`src/rtl/des_key_scheduler.sv`:
```
// DES round-key generator: loads a 64-bit key, then streams the sixteen 48-bit
// PC-2 subkeys through a valid/ready handshake, in forward or reverse order.
module des_key_scheduler (
   input  logic        clk,
   input  logic        rst,
   input  logic [1:64] key_in,
   input  logic        decrypt,
   input  logic        key_valid,
   output logic        key_ready,
   input  logic        abort,
   output logic [1:48] subkey,
   output logic        subkey_valid,
   input  logic        subkey_ready,
   output logic [3:0]  round,
   output logic        done
);

   typedef enum logic [1:0] {
      IDLE = 2'd0,
      GEN  = 2'd1,
      FIN  = 2'd2
   } state_t;

   localparam int unsigned PC1_TAB [56] = '{
      57, 49, 41, 33, 25, 17,  9,
       1, 58, 50, 42, 34, 26, 18,
      10,  2, 59, 51, 43, 35, 27,
      19, 11,  3, 60, 52, 44, 36,
      63, 55, 47, 39, 31, 23, 15,
       7, 62, 54, 46, 38, 30, 22,
      14,  6, 61, 53, 45, 37, 29,
      21, 13,  5, 28, 20, 12,  4
   };

   localparam int unsigned PC2_TAB [48] = '{
      14, 17, 11, 24,  1,  5,
       3, 28, 15,  6, 21, 10,
      23, 19, 12,  4, 26,  8,
      16,  7, 27, 20, 13,  2,
      41, 52, 31, 37, 47, 55,
      30, 40, 51, 45, 33, 48,
      44, 49, 39, 56, 34, 53,
      46, 42, 50, 36, 29, 32
   };

   state_t      state_q, state_d;
   logic [1:28] c_q, c_d;
   logic [1:28] d_q, d_d;
   logic [3:0]  round_q, round_d;
   logic        mode_q, mode_d;

   logic [1:56] pc1_key;
   logic [1:56] cd_q;
   logic        rot_two;
   logic        unused_parity;

   // Parity bits play no part in the schedule.
   assign unused_parity = ^{key_in[8], key_in[16], key_in[24], key_in[32],
                            key_in[40], key_in[48], key_in[56], key_in[64]};

   assign cd_q = {c_q, d_q};

   genvar gi;
   generate
      for (gi = 0; gi < 56; gi++) begin : g_pc1
         assign pc1_key[gi+1] = key_in[PC1_TAB[gi]];
      end
      for (gi = 0; gi < 48; gi++) begin : g_pc2
         assign subkey[gi+1] = cd_q[PC2_TAB[gi]];
      end
   endgenerate

   function automatic logic [1:28] rot_l(input logic [1:28] x, input logic two);
      return two ? {x[3:28], x[1:2]} : {x[2:28], x[1]};
   endfunction

   function automatic logic [1:28] rot_r(input logic [1:28] x, input logic two);
      return two ? {x[27:28], x[1:26]} : {x[28], x[1:27]};
   endfunction

   // Emission indices 2, 9 and 16 shift by one bit in both directions.
   assign rot_two = !((round_q == 4'd0) || (round_q == 4'd7) || (round_q == 4'd14));

   always_comb begin
      state_d      = state_q;
      c_d          = c_q;
      d_d          = d_q;
      round_d      = round_q;
      mode_d       = mode_q;
      key_ready    = 1'b0;
      subkey_valid = 1'b0;
      done         = 1'b0;

      case (state_q)
         IDLE:    key_ready    = 1'b1;
         GEN:     subkey_valid = 1'b1;
         FIN:     done         = 1'b1;
         default: ;
      endcase

      if (abort) begin
         state_d = IDLE;
      end else begin
         case (state_q)
            IDLE: begin
               if (key_valid) begin
                  c_d     = decrypt ? pc1_key[1:28]  : rot_l(pc1_key[1:28], 1'b0);
                  d_d     = decrypt ? pc1_key[29:56] : rot_l(pc1_key[29:56], 1'b0);
                  mode_d  = decrypt;
                  round_d = 4'd0;
                  state_d = GEN;
               end
            end
            GEN: begin
               if (subkey_ready) begin
                  if (round_q == 4'd15) begin
                     state_d = FIN;
                  end else begin
                     round_d = round_q + 4'd1;
                     c_d     = mode_q ? rot_r(c_q, rot_two) : rot_l(c_q, rot_two);
                     d_d     = mode_q ? rot_r(d_q, rot_two) : rot_l(d_q, rot_two);
                  end
               end
            end
            FIN:     state_d = IDLE;
            default: state_d = IDLE;
         endcase
      end
   end

   always_ff @(posedge clk or posedge rst) begin
      if (rst) begin
         state_q <= IDLE;
         c_q     <= '0;
         d_q     <= '0;
         round_q <= 4'd0;
         mode_q  <= 1'b0;
      end else begin
         state_q <= state_d;
         c_q     <= c_d;
         d_q     <= d_d;
         round_q <= round_d;
         mode_q  <= mode_d;
      end
   end

   assign round = round_q;

endmodule
```
`config.mk`:
```
export PLATFORM = ihp-sg13g2
export DESIGN_NAME = des_key_scheduler
export DESIGN_NICKNAME = d
export VERILOG_FILES = /design/src/rtl/des_key_scheduler.sv
export SDC_FILE = /design/constraint.sdc
export NUM_CORES = 1
export LEC_CHECK = 0
export ABC_AREA = 0
export BUFFER_PORTS_ARGS = -buffer_cell sg13g2_buf_2
export CAP_MARGIN = 20
export CORE_MARGIN = 22
export CORE_UTILIZATION = 40
export CTS_CLUSTER_SIZE = 6
export DETAILED_ROUTE_END_ITERATION = 8
export PLACE_DENSITY = 0.65
export SETUP_SLACK_MARGIN = 0.4
export SLEW_MARGIN = 40
export SYNTH_ARGS = -nofsm -noshare
export SYNTH_HDL_FRONTEND = slang
export SYNTH_SLANG_ARGS = --single-unit
```
`constraint.sdc`:
```
create_clock -name clk -period 3.2 [get_ports clk]
set_input_delay 0.48 -clock clk [delete_from_list [all_inputs] [get_ports clk]]
set_output_delay 0.48 -clock clk [all_outputs]
set_load 0.005 [all_outputs]
```
# Word level (Yosys, flattened, before mapping)
# Index checks and enable logic that the tools add are counted.
# W data, S select, Z words.
# word_totals
regBits	63
out_inout_bits	55
inputBits	70
# classes
n_addsub	1
eq_ne	11
bitwise	1
n_mux	28
reduce_logical	8
# op_table
operator	n
$mux W28	14
$pmux W28 S2	2
$mux W4	3
$ne A3 B3 Y1 const B	3
$eq A4 B4 Y1 const B	2
$mux W2	4
$pmux W4 S2	1
$ne A2 B2 Y1 const B	3
$reduce_and A3 Y1	2
$reduce_and A5 Y1	1
$add A4 B1 Y4 const B	1
$eq A4 B3 Y1 const B	1
$logic_not A4 Y1	1
$pmux W2 S2	1
$mux W1	3
$eq A2 B1 Y1 const B	1
$eq A2 B2 Y1 const B	1
$logic_not A2 Y1	1
$logic_or A1 B1 Y1	2
$reduce_bool A2 Y1	1
$not A1 Y1	1

# Depth between registers and ports, before layout
# Gate-level depths: netlist of the first run.
# logic_depth
word_depth	8
mapped_depth	10

# Worst setup path after synthesis of the first run
# No wires, ideal clock.
# synth_timing
path_type	input to register
startpoint	input port decrypt
endpoint	register c_q[14] (netlist name)
slack_ns	1.874
stages	6
n_path_buf	3
t_arrival_ns	1.207
t_required_ns	3.082
path_cell_list	buf_1 -> buf_4 -> buf_1 -> o21ai_1 -> a221oi_1 -> mux2_1
# synth_between
elab_chain_cells	3
# synth_rtl
element	line	rtl
start: declaration	7	input logic decrypt,
$mux W28	107	c_d = decrypt ? pc1_key[1:28] : rot_l(pc1_key[1:28], 1'b0);
$mux W28	106	if (key_valid) begin
$pmux W28 S2	104	case (state_q)
end signal: assignment	134	c_q <= '0;
end signal: assignment	140	c_q <= c_d;
end: declaration	47	logic [1:28] c_q, c_d;
# No other way between the ends. The select of a mux whose other input is x is not followed.
# A chain may end at the register's enable or synchronous reset.

# Worst setup path in the final report of the first run
# layout_timing
startpoint	register round_q[2] (netlist: round[2])
endpoint	register c_q[5] (netlist name)
# layout_between
elab_chain_cells	8
word_cells_on_any_way	14
# layout_rtl
element	line	rtl
start: declaration	49	logic [3:0] round_q, round_d;
start signal: assignment	142	round_q <= round_d;
$eq A4 B3 Y1 or $logic_not A4 Y1 (tied branches)	82	assign rot_two = !((round_q == 4'd0) || (round_q == 4'd7) || (round_q == 4'd14));
$logic_or A1 B1 Y1 (2 in a row)	82	
$mux W28, on equally long branches	74, 78	
$mux W28	120	c_d = mode_q ? rot_r(c_q, rot_two) : rot_l(c_q, rot_two);
$mux W28	116	if (round_q == 4'd15) begin
$mux W28	115	if (subkey_ready) begin
$pmux W28 S2	104	
# Several ways; a longest one is shown, not always the timed one. The select of a mux whose other input is x is not followed.

==> reports/qor.csv, run 1 <==
stage,metric,value,unit
power_and_ir_drop,switching portion of total power,29.2,%
power_and_ir_drop,Net Sw Power,0.00109,W
die,tapcell count,0,
synth,most used flip-flop cell after synthesis,dfrbpq_1,
die,Starting Density,40.4,%
die,area inside the core boundary,27800,sq um
synth,post-synthesis instance area,11200,sq um
final_layout,fraction of final layout cells with drive strength greater than 1,19.0,%
final_layout,sequential cell area,3090,sq um
clock_network,post-CTS setup buffers,0,
place,routability-driven placement congestion ratio,0.539,
setup_path,startpoint types,flip-flop,
detailed_routing,Detail Route Metal4 WL,1080,um
setup_path,origin of the critical flop-to-flop path,round[2],
synth,sequential cell area fraction in the yosys report,27.5,%
setup_path,worst setup path endpoint,c_q[5],
die,standard-cell row count,44,
detailed_routing,number of detailed-route iterations in the first pass,5,
setup_path,Worst R2R Setup Slack,1320,ps
final_layout,multi-input gate area in the final layout,6380,sq um
synth,largest cells by area after synthesis,"dfrbpq_1, mux2_1, a221oi_1, a21oi_1, buf_1",
sta,number of failing hold endpoints at the final stage,0,
power_and_ir_drop,clock share of power,28.1,%
setup_path,start point of the critical path,round[2],
global_routing,number of antenna violations at the first check in global routing,0,
sta,setup repair after global routing missed its margin,no,
final_layout,# fillers,1747,
detailed_routing,mean routed wirelength per cell,31.1,um
synth,post-synthesis cell count,772,
global_routing,via count of the first global-routing pass,5962,
sta,transition at the pin with the smallest max-transition slack,341,ps
job,max-cap violation count,0,
die,width of the chip,211,um
hold_path,Hold Path Class,in -> reg,
sta,final-layout setup total negative slack,0,ps
setup_path,Critical Path Fanout Max,8,
place,port bufs,116,
detailed_routing,highest metal used,Metal5,
clock_network,number of clock buffers inserted by TritonCTS,17,
detailed_routing,Via Count,5810,
sta,relative slew slack,86.4,%
setup_path,Worst Reg-to-Reg Cells,9,
die,area of the die,44700,sq um
synth,share of the synthesized area in the top cell type,27.5,%
detailed_routing,number of DRC violations after detailed-routing iteration 0,342,
clock_network,Num Clock Sinks,63,
sta,max-fanout violation count,1,
final_layout,Ant. Diodes,0,
synth,top post-synthesis cells by count,"mux2_1, a21oi_1, buf_1, dfrbpq_1, nand2_1",
detailed_routing,final WL,27100,um
clock_network,root buf cell,buf_8,
synth,syn nets,842,
sta,post-route setup slack,1320,ps
clock_network,clk buf depth,2,
clock_network,"Gates resized, CTS repair",0,
place,pre-CTS setup slack,1330,ps
sta,Period minus WS final,1880,ps
setup_path,data arrival time of the critical path,2050,ps
clock_network,CTS tree,built,
global_routing,maximum number of pins on one net before global-route repair,17,
power_and_ir_drop,pwr/cell area,307,nW/um^2
power_and_ir_drop,sequential group share of total power,42.7,%
sta,final setup violating endpoints,0,
global_routing,wire length of the first global-routing pass,41700,um
sta,Peak Freq,0.532,GHz
die,boundary pin count,125,
power_and_ir_drop,Internal Pwr Total,0.00263,W
final_layout,NumNets Final,943,
die,Die Span Y,211,um
synth,most area-hungry cell type in the Yosys netlist,dfrbpq_1,
setup_path,RR Endpoint,c_q[5],
power_and_ir_drop,worst voltage drop across the vdd grid,7.79,mV
clock_network,Skew-Pair Late Insertion Delay,300,ps
synth,per-instance average area after synthesis,14.5,sq um
place,sum of net half-perimeters after detailed placement,21600,um
detailed_routing,post-detailed-route via-to-cell ratio,6.66,
sta,worst setup skew after layout,6.41,ps
setup_path,type of element capturing the critical path,flip-flop,
power_and_ir_drop,final total power,0.00372,W
power_and_ir_drop,part of the power in combinational logic,29.2,%
setup_path,data required time of the worst path,3370,ps
sta,part of the cycle the worst path needs,58.8,%
clock_network,Max H-tree Level,4,
detailed_routing,Metal3 WL,12200,um
status,violations in the final reports,max-fanout violations,
global_routing,sum of overflow across all layers after global routing,0,
final_layout,layout overhead on the synthesized area,8.22,%
setup_path,critical path type,reg -> reg,
detailed_routing,DRC,0,
synth,Netlist cell types,37,
synth,Ys Warns,1,
detailed_routing,remaining antenna violation count after routing,0,
clock_network,clock transition at the register clock pins on the worst setup and hold paths after CTS,30,ps
status,status,"finished, violations left",
clock_network,count of hold-fix buffers inserted at cts,0,
power_and_ir_drop,Leakage Power,1040,nW
detailed_routing,DRT Metal2 WL,13800,um
sta,Hold Worst Slack,320,ps
sta,count of final max-slew check failures,0,
global_routing,aggregate global-route resource usage,8.14,%
synth,most frequently used cell type in the post-synthesis netlist,mux2_1,
synth,flop and latch count out of synthesis,63,
## layout by cell type (no fill, tap or decap), types with 2 or more instances in the layout
cell type  Yosys  final
nor3_1         6      6
a22oi_1       23     23
nand3_1       17     17
a21oi_2       12     12
nand2_1       61     61
or2_1         12     12
mux2_1        99     99
nor2_1        60     60
mux4_1         5      5
nand2_2       12     12
and4_1         3      3
o21ai_1       38     38
nand3b_1       7      7
nand2b_1      17     17
and2_1         5      5
a221oi_1      48     48
nand4_1       13     13
inv_1         22     23
nor4_1         6      6
or3_1          3      3
and3_1         2      2
buf_1         76     97
a21oi_1       76     76
a21o_1         8      8
buf_16         8     16
nor2b_1       13     13
buf_2         26    119
dfrbpq_1      63     63
## power groups by stage
stage / clock [W] / sequential (W) / combinational [W]
global route: 0.00109 / 0.00163 / 0.00120
finish: 0.00105 / 0.00159 / 0.00109
CTS: 0.00106 / 0.00159 / 0.00109
floorplan: 0 / 0.00149 / 0.000987
detailed placement: 0 / 0.00160 / 0.00109
global placement: 0 / 0.00160 / 0.00108
## sequential cells by signal, summed over array words and instances (netlist names)
signal,flops
c_q,28
round,4
mode_q,1
state_q,2
d_q,28
## worst max-delay path, cell delays in order (launching register included)
cell and delay (ps):
dfrbpq_1 210, buf_1 160, and2_1 160, a21o_2 180, buf_1 180, buf_2 190
buf_1 240, mux4_1 280, o21ai_1 90, o21ai_1 60
## layout make-up
type / instances / share of cell area (%)
Clock inverter: 1 / 0.0449
Sequential cell: 63 / 25.4
Clock buffer: 17 / 6.18
Timing Repair Buffer: 216 / 14.7
Multi-Input combinational cell: 552 / 52.6
Inverter: 23 / 1.08
## layer usage
layer / vias up / global-route usage (%)
Metal4: 5 / 0.219
Metal3: 175 / 12.8
Metal1: 2967 / -
Metal2: 2663 / 20.4
Metal5: - / 0
## per-stage QoR
| step | std cells | util (%) | instance area, sq um |
|---|---|---|---|
| 4_1_cts | 872 | 43.7 | 12100 |
| 6_report | 872 | 43.7 | 12100 |
| 3_5_place_dp | 854 | 41.0 | 11400 |
| 3_3_place_gp | 854 | 41.0 | 11400 |
| 2_1_floorplan | 772 | - | 11200 |
| 5_1_grt | 872 | 43.7 | 12100 |
## logic make-up (layout without fill, tap and decap cells)
group / count (synthesis) / count (layout) / synth area share [%]
compound gates: 206 / 206 / 20.3
simple gates: 241 / 241 / 18.8
flops: 63 / 63 / 27.5
xor+xnor: 1 / 1 / 0.129
mux: 104 / 104 / 17.7
buf+inv: 157 / 257 / 15.6
## how the worst min path moves through the flow
stage | from | endpoint | slack (ps) | cells after the start
finish | abort | state_q[1] | 320 | 2
global route | abort | state_q[1] | 310 | 2
CTS | abort | state_q[1] | 310 | 2
detailed placement | c_q[27] | c_q[27] | 330 | 2
global placement | c_q[27] | c_q[27] | 320 | 2
floorplan | c_q[15] | c_q[15] | 290 | 2
Power figures use the tool's default switching activity.
==> run 2: changes to the inputs <==
PLACE_DENSITY = 0.67   (was 0.65)
clock period = 1.5 ns   (was 3.2 ns; I/O delays follow)
==> run 2 against run 1 <==
- the flow still finishes with violations (max-fanout violations)
- design area is 15% higher
- clock skew is 0.69 ps lower
- core utilization is 6.4 points higher
- die area stayed put
- total power is 140% higher
- sequential cell count stayed put
==> reports/qor.csv, run 2 (synthesis results as in run 1) <==
stage,metric,value,unit,change
die,area inside the core boundary,27800,sq um,unchanged
power_and_ir_drop,part of the power in combinational logic,34.4,%,+5.2 points
detailed_routing,number of DRC violations after detailed-routing iteration 0,445,,+30%
clock_network,number of clock buffers inserted by TritonCTS,17,,unchanged
power_and_ir_drop,Leakage Power,982,nW,-5.8%
final_layout,fraction of final layout cells with drive strength greater than 1,30.6,%,+12 points
setup_path,dominant cell type by count on the critical path,buf_8,,
setup_path,RR Endpoint,d_q[26],,
detailed_routing,DRT Metal2 WL,14600,um,+5.7%
setup_path,list of cells traversed by the critical path,buf_1 > buf_2 > buf_8 > buf_8 > nor2_2 > o21ai_1 > buf_8 > buf_1 > a221oi_1 > nand4_1 > a22oi_1,,
die,boundary pin count,125,,unchanged
final_layout,layout overhead on the synthesized area,24.2,%,
sta,transition at the pin with the smallest max-transition slack,228,ps,-113 ps
clock_network,Max H-tree Level,4,,unchanged
setup_path,data arrival time of the critical path,1530,ps,-520 ps
sta,final-layout setup total negative slack,0,ps,unchanged
setup_path,CP peak stage delay,210,ps,-70 ps
die,standard-cell row count,44,,unchanged
setup_path,"Slowest-stage cell, CP",dfrbpq_2,,
clock_network,root buf cell,buf_8,,
hold_path,start point of the worst hold path,abort,,
die,area of the die,44700,sq um,unchanged
setup_path,startpoint types,flip-flop,,
power_and_ir_drop,switching portion of total power,29.0,%,-0.25 points
sta,Period minus WS final,1360,ps,-518 ps
sta,relative slew slack,90.9,%,+4.5 points
setup_path,worst setup path endpoint,d_q[26],,
sta,count of final max-slew check failures,0,,unchanged
setup_path,Worst R2R Setup Slack,140,ps,-1180 ps
place,routability-driven placement congestion ratio,0.550,,+2.0%
die,Starting Density,40.4,%,unchanged
global_routing,sum of overflow across all layers after global routing,0,,unchanged
clock_network,clock transition at the register clock pins on the worst setup and hold paths after CTS,30,ps,about the same
global_routing,via count of the first global-routing pass,6083,,+2.0%
global_routing,number of antenna violations at the first check in global routing,0,,unchanged
setup_path,origin of the critical flop-to-flop path,round[0],,
clock_network,clk buf depth,2,,unchanged
final_layout,most frequent cells in the layout,"buf_2, mux2_1, buf_1, nor2_1, dfrbpq_1",,
clock_network,Num Clock Sinks,63,,unchanged
setup_path,data required time of the worst path,1660,ps,-1710 ps
final_layout,most common library cell in the layout ignoring fill and taps,buf_2,,
clock_network,CTS tree,built,,
detailed_routing,number of detailed-route iterations in the first pass,4,,-1
job,max-cap violation count,0,,unchanged
status,status,"finished, violations left",,
detailed_routing,mean routed wirelength per cell,30.3,um,-2.4%
detailed_routing,DRC,0,,unchanged
setup_path,critical path type,reg -> reg,,
sta,final setup violating endpoints,0,,unchanged
power_and_ir_drop,sequential group share of total power,38.8,%,-3.9 points
final_layout,post-route core utilization,50.1,%,+6.4 points
global_routing,wire length of the first global-routing pass,42800,um,+2.6%
sta,Peak Freq,0.734,GHz,+38%
place,port bufs,116,,unchanged
status,violations in the final reports,max-fanout violations,,
die,tapcell count,0,,unchanged
power_and_ir_drop,clock share of power,26.8,%,-1.3 points
global_routing,aggregate global-route resource usage,8.36,%,+0.22 points
power_and_ir_drop,pwr/cell area,635,nW/um^2,+110%
power_and_ir_drop,worst voltage drop across the vdd grid,12.9,mV,+66%
sta,setup repair after global routing missed its margin,yes,,
die,Die Span Y,211,um,unchanged
die,width of the chip,211,um,unchanged
detailed_routing,Detail Route Metal4 WL,1740,um,+61%
detailed_routing,remaining antenna violation count after routing,0,,unchanged
detailed_routing,final WL,28900,um,+6.6%
sta,max-fanout violation count,1,,unchanged
sta,part of the cycle the worst path needs,90.8,%,+32 points
detailed_routing,post-detailed-route via-to-cell ratio,6.64,,-0.39%
sta,number of failing hold endpoints at the final stage,0,,unchanged
final_layout,Ant. Diodes,0,,unchanged
detailed_routing,Via Count,6318,,+8.7%
setup_path,Critical Path Fanout Max,7,,-1
setup_path,start point of the critical path,round[0],,
detailed_routing,Metal3 WL,12600,um,+2.9%
place,sum of net half-perimeters after detailed placement,22000,um,+1.4%
final_layout,NumNets Final,1009,,+7.0%
hold_path,Hold Path Class,in -> reg,,
power_and_ir_drop,Net Sw Power,0.00256,W,+140%
sta,worst setup skew after layout,5.71,ps,-0.693 ps
power_and_ir_drop,Internal Pwr Total,0.00628,W,+140%
setup_path,type of element capturing the critical path,flip-flop,,
global_routing,maximum number of pins on one net before global-route repair,17,,unchanged
setup_path,Worst Reg-to-Reg Cells,11,,+2
clock_network,Skew-Pair Late Insertion Delay,300,ps,about the same
-- run 2: cell count changes in the layout (fill, tap and decap cells not counted), moves of 11 or more --
cell     delta
a21oi_1    -25
a21oi_2    +25
buf_2      +34
buf_8      +23
buf_4      +11
buf_16     +13
-- run 2: repair_timing --
item,in CTS,in global routing
setup buffers,18,17
pin swaps,39,39
endpoints found under the setup margin,61,63
hold endpoints to repair,0,0
gates resized for setup,69,72
hold buffers,0,0
-- run 2: worst min-delay path by stage --
stage,to,slack (ps),depth (start not counted)
after floorplan,state_q[1],280,1
after global placement,c_q[15],320,2
after detailed placement,c_q[15],330,2
after CTS,state_q[1],30,2
after global routing,state_q[1],30,2
final,state_q[1],60,2
-- run 2: routing by layer --
metal   part of all wire [%]  track usage, %  up-vias
Metal1                     -               -     3122
Metal2                    50            21.2     2920
Metal3                    43            13.0      274
Metal4                   6.0           0.169        2
Metal5                 0.048               0        -
-- run 2: stage by stage --
step                      hold slack, ps  power [W]  cells  setup WS, ps  instance area (sq um)
after floorplan                      284    0.00529    772           301                  11300
after global placement               323    0.00586    884          62.5                  11800
after detailed placement             328    0.00588    885          13.1                  11800
after CTS                           25.3    0.00847    935           199                  13200
after global routing                34.3    0.00925    952          87.9                  13900
final                               58.5    0.00884    952           137                  13900
-- run 2: layout make-up --
class                   count  area [sq um]
clock buffers              31           851
fillers                  1590         13900
multi-input cells         552          6560
inverters                  23           134
repair buffers            282          3270
flip-flops and latches     63          3100
clock inverters             1          5.44
-- run 2: power by group through the flow --
stage	clock network [W]	registers (W)	logic (W)
2_1_floorplan	0	0.00317	0.00212
3_3_place_gp	0	0.00342	0.00244
3_5_place_dp	0	0.00342	0.00246
4_1_cts	0.00239	0.00341	0.00267
5_1_grt	0.00247	0.00350	0.00328
6_report	0.00237	0.00343	0.00304
-- run 2: worst max-delay path: cells and delay by family (launching register included) --
family          cells  cell delay, ps
compound gates      3             360
buf+inv             6             480
simple gates        2             200
flops               1             210
==> run 3: changes to the inputs <==
CORE_UTILIZATION = 45   (was 40)
PLACE_DENSITY = 0.74   (was 0.67)
==> run 3 against run 2 <==
- combinational power rose by 12%
- sequential power rose by 2%
- largest power group unchanged
- the flow still finishes with violations (max-fanout violations)
- critical path depth fell by 3
- clock skew rose by 0.52 ps
- core utilization rose by 9.7 points
- sequential cell count did not move
- critical endpoint is now c_q[1]
- global-route usage rose by 0.61 points
==> reports/qor.csv, run 3 (synthesis results as in run 1) <==
stage,metric,value,unit,change
clock_network,Num Clock Sinks,63,,unchanged
setup_path,CP peak stage delay,220,ps,about the same
setup_path,startpoint types,flip-flop,,
status,violations in the final reports,max-fanout violations,,
final_layout,post-route core utilization,59.8,%,+9.7 points
final_layout,fraction of final layout cells with drive strength greater than 1,35.4,%,+4.8 points
sta,count of final max-slew check failures,0,,unchanged
setup_path,Critical Path Fanout Max,8,,+1
detailed_routing,number of detailed-route iterations in the first pass,5,,+1
setup_path,data arrival time of the critical path,1570,ps,+40 ps
detailed_routing,post-detailed-route via-to-cell ratio,6.96,,+4.9%
detailed_routing,DRC,0,,unchanged
clock_network,clk buf depth,2,,unchanged
power_and_ir_drop,Leakage Power,763,nW,-22%
setup_path,Worst R2R Setup Slack,100,ps,-30 ps
global_routing,maximum number of pins on one net before global-route repair,17,,unchanged
setup_path,Worst Reg-to-Reg Cells,8,,-3
final_layout,Ant. Diodes,0,,unchanged
hold_path,start point of the worst hold path,abort,,
place,routability-driven placement congestion ratio,0.554,,+0.78%
setup_path,Top Family by Delay on Critical Path,compound AO/OA/AOI/OAI gates,,
setup_path,RR Endpoint,c_q[1],,
die,tapcell count,0,,unchanged
sta,setup repair after global routing missed its margin,yes,,
place,placed cell count,883,,-0.23%
detailed_routing,remaining antenna violation count after routing,0,,unchanged
place,sum of net half-perimeters after detailed placement,21000,um,-4.2%
setup_path,critical path type,reg -> reg,,
sta,number of failing hold endpoints at the final stage,0,,unchanged
global_routing,aggregate global-route resource usage,8.97,%,+0.61 points
setup_path,start point of the critical path,round[0],,
hold_path,Worst Hold Path EP,state_q[1],,
sta,final setup violating endpoints,0,,unchanged
status,status,"finished, violations left",,
setup_path,origin of the critical flop-to-flop path,round[0],,
die,area of the die,40700,sq um,-8.9%
clock_network,Max H-tree Level,4,,unchanged
job,max-cap violation count,0,,unchanged
global_routing,sum of overflow across all layers after global routing,0,,unchanged
die,width of the chip,202,um,-4.5%
clock_network,clock transition at the register clock pins on the worst setup and hold paths after CTS,30,ps,about the same
clock_network,root buf cell,buf_8,,
setup_path,data required time of the worst path,1670,ps,about the same
global_routing,wire length of the first global-routing pass,42500,um,-0.86%
setup_path,"Slowest-stage cell, CP",dfrbpq_2,,
detailed_routing,mean routed wirelength per cell,32.1,um,+5.9%
global_routing,via count of the first global-routing pass,6129,,+0.76%
die,standard-cell row count,41,,-6.8%
detailed_routing,final WL,31000,um,+7.1%
sta,Period minus WS final,1400,ps,+34.9 ps
die,Starting Density,46.0,%,+5.6 points
detailed_routing,number of DRC violations after detailed-routing iteration 0,661,,+49%
final_layout,most common library cell in the layout ignoring fill and taps,buf_2,,
power_and_ir_drop,pwr/cell area,634,nW/um^2,-0.20%
sta,part of the cycle the worst path needs,93.2,%,+2.3 points
place,"Cell Area, Placed",11800,sq um,+0.17%
sta,max-fanout violation count,1,,unchanged
clock_network,count of hold-fix buffers inserted at cts,0,,unchanged
clock_network,Skew-Pair Late Insertion Delay,300,ps,about the same
global_routing,number of antenna violations at the first check in global routing,0,,unchanged
power_and_ir_drop,worst voltage drop across the vdd grid,11.0,mV,-15%
final_layout,NumNets Final,1020,,+1.1%
setup_path,buffers and inverters on the worst path,3,,-3
sta,final-layout setup total negative slack,0,ps,unchanged
setup_path,type of element capturing the critical path,flip-flop,,
sta,worst setup skew after layout,6.23,ps,+0.515 ps
hold_path,Worst Hold Path Cells,2,,unchanged
sta,transition at the pin with the smallest max-transition slack,235,ps,+6.92 ps
sta,relative slew slack,90.6,%,-0.28 points
detailed_routing,Via Count,6701,,+6.1%
final_layout,finished layout cell area,14600,sq um,+4.9%
sta,Peak Freq,0.716,GHz,-2.5%
final_layout,layout overhead on the synthesized area,30.2,%,
final_layout,most frequent cells in the layout,"buf_2, mux2_1, buf_1, nor2_1, dfrbpq_1",,
clock_network,CTS tree,built,,
die,boundary pin count,125,,unchanged
final_layout,# fillers,1197,,-25%
place,port bufs,116,,unchanged
clock_network,number of clock buffers inserted by TritonCTS,17,,unchanged
final_layout,final cell count without fillers,963,,+1.2%
die,area inside the core boundary,24400,sq um,-12%
setup_path,list of cells traversed by the critical path,xor2_1 > a21o_2 > buf_16 > buf_1 > buf_8 > a21oi_2 > a221oi_1 > mux2_1,,
die,Die Span Y,202,um,-4.5%
hold_path,Hold Path Class,in -> reg,,
-- run 3: cell count changes in the layout (fill, tap and decap cells not counted), moves of 3 or more --
cell and delta:
buf_8 +15, buf_4 -3, buf_1 -6, nand2_2 +13, a21oi_1 -17, buf_16 +6, a21oi_2 +17, nand2_1 -13
-- run 3: metrics by stage --
step / total power, W / hold WS, ps / setup slack (ps)
2_1_floorplan: 0.00529 / 284 / 301
3_3_place_gp: 0.00583 / 333 / 139
3_5_place_dp: 0.00586 / 332 / -42.2
4_1_cts: 0.00870 / 39.1 / 242
5_1_grt: 0.00963 / 42.0 / 55.5
6_report: 0.00926 / 69.1 / 103
-- run 3: timing repair --
item	CTS	global route
endpoints found under the setup margin	65	65
pin swaps	31	66
setup buffers	22	26
gates resized for setup	133	88
-- run 3: layer usage --
metal | track usage (%) | wire [um] | vias to the layer above
Metal1 | - | - | 3142
Metal2 | 22.7 | 15500 | 3176
Metal3 | 13.8 | 13000 | 372
Metal4 | 0.441 | 2450 | 11
Metal5 | 0 | 50 | -
-- run 3: area by class of cell --
type | count | area (sq um) | area share [%]
inverters | 23 | 134 | 0.919
multi-input cells | 552 | 6710 | 45.9
repair buffers | 293 | 3800 | 26.1
clock inverters | 1 | 5.44 | 0.0373
flip-flops and latches | 63 | 3100 | 21.2
clock buffers | 31 | 851 | 5.83
-- run 3: worst register-to-register path, stage by stage (launching register included) --
cell      delay, ps
dfrbpq_2        220
xor2_1          160
a21o_2          200
buf_16          120
buf_1            90
buf_8            80
a21oi_2          60
a221oi_1        190
mux2_1          150
-- run 3: worst max path at each step --
stage                          end  slack (ps)  cells after the start
after floorplan             c_q[1]         300                     10
after global placement     c_q[24]         140                      6
after detailed placement   d_q[16]         -40                      8
after CTS                  c_q[13]         240                      7
after global routing      round[2]          60                     10
final                       c_q[1]         100                      8
-- run 3: where the power goes --
group / switching (W) / internal (W) / total, W
clock: 0.000681 / 0.00170 / 0.00238
sequential: 0.000578 / 0.00291 / 0.00349
combinational: 0.00150 / 0.00189 / 0.00339
total: 0.00276 / 0.00650 / 0.00926
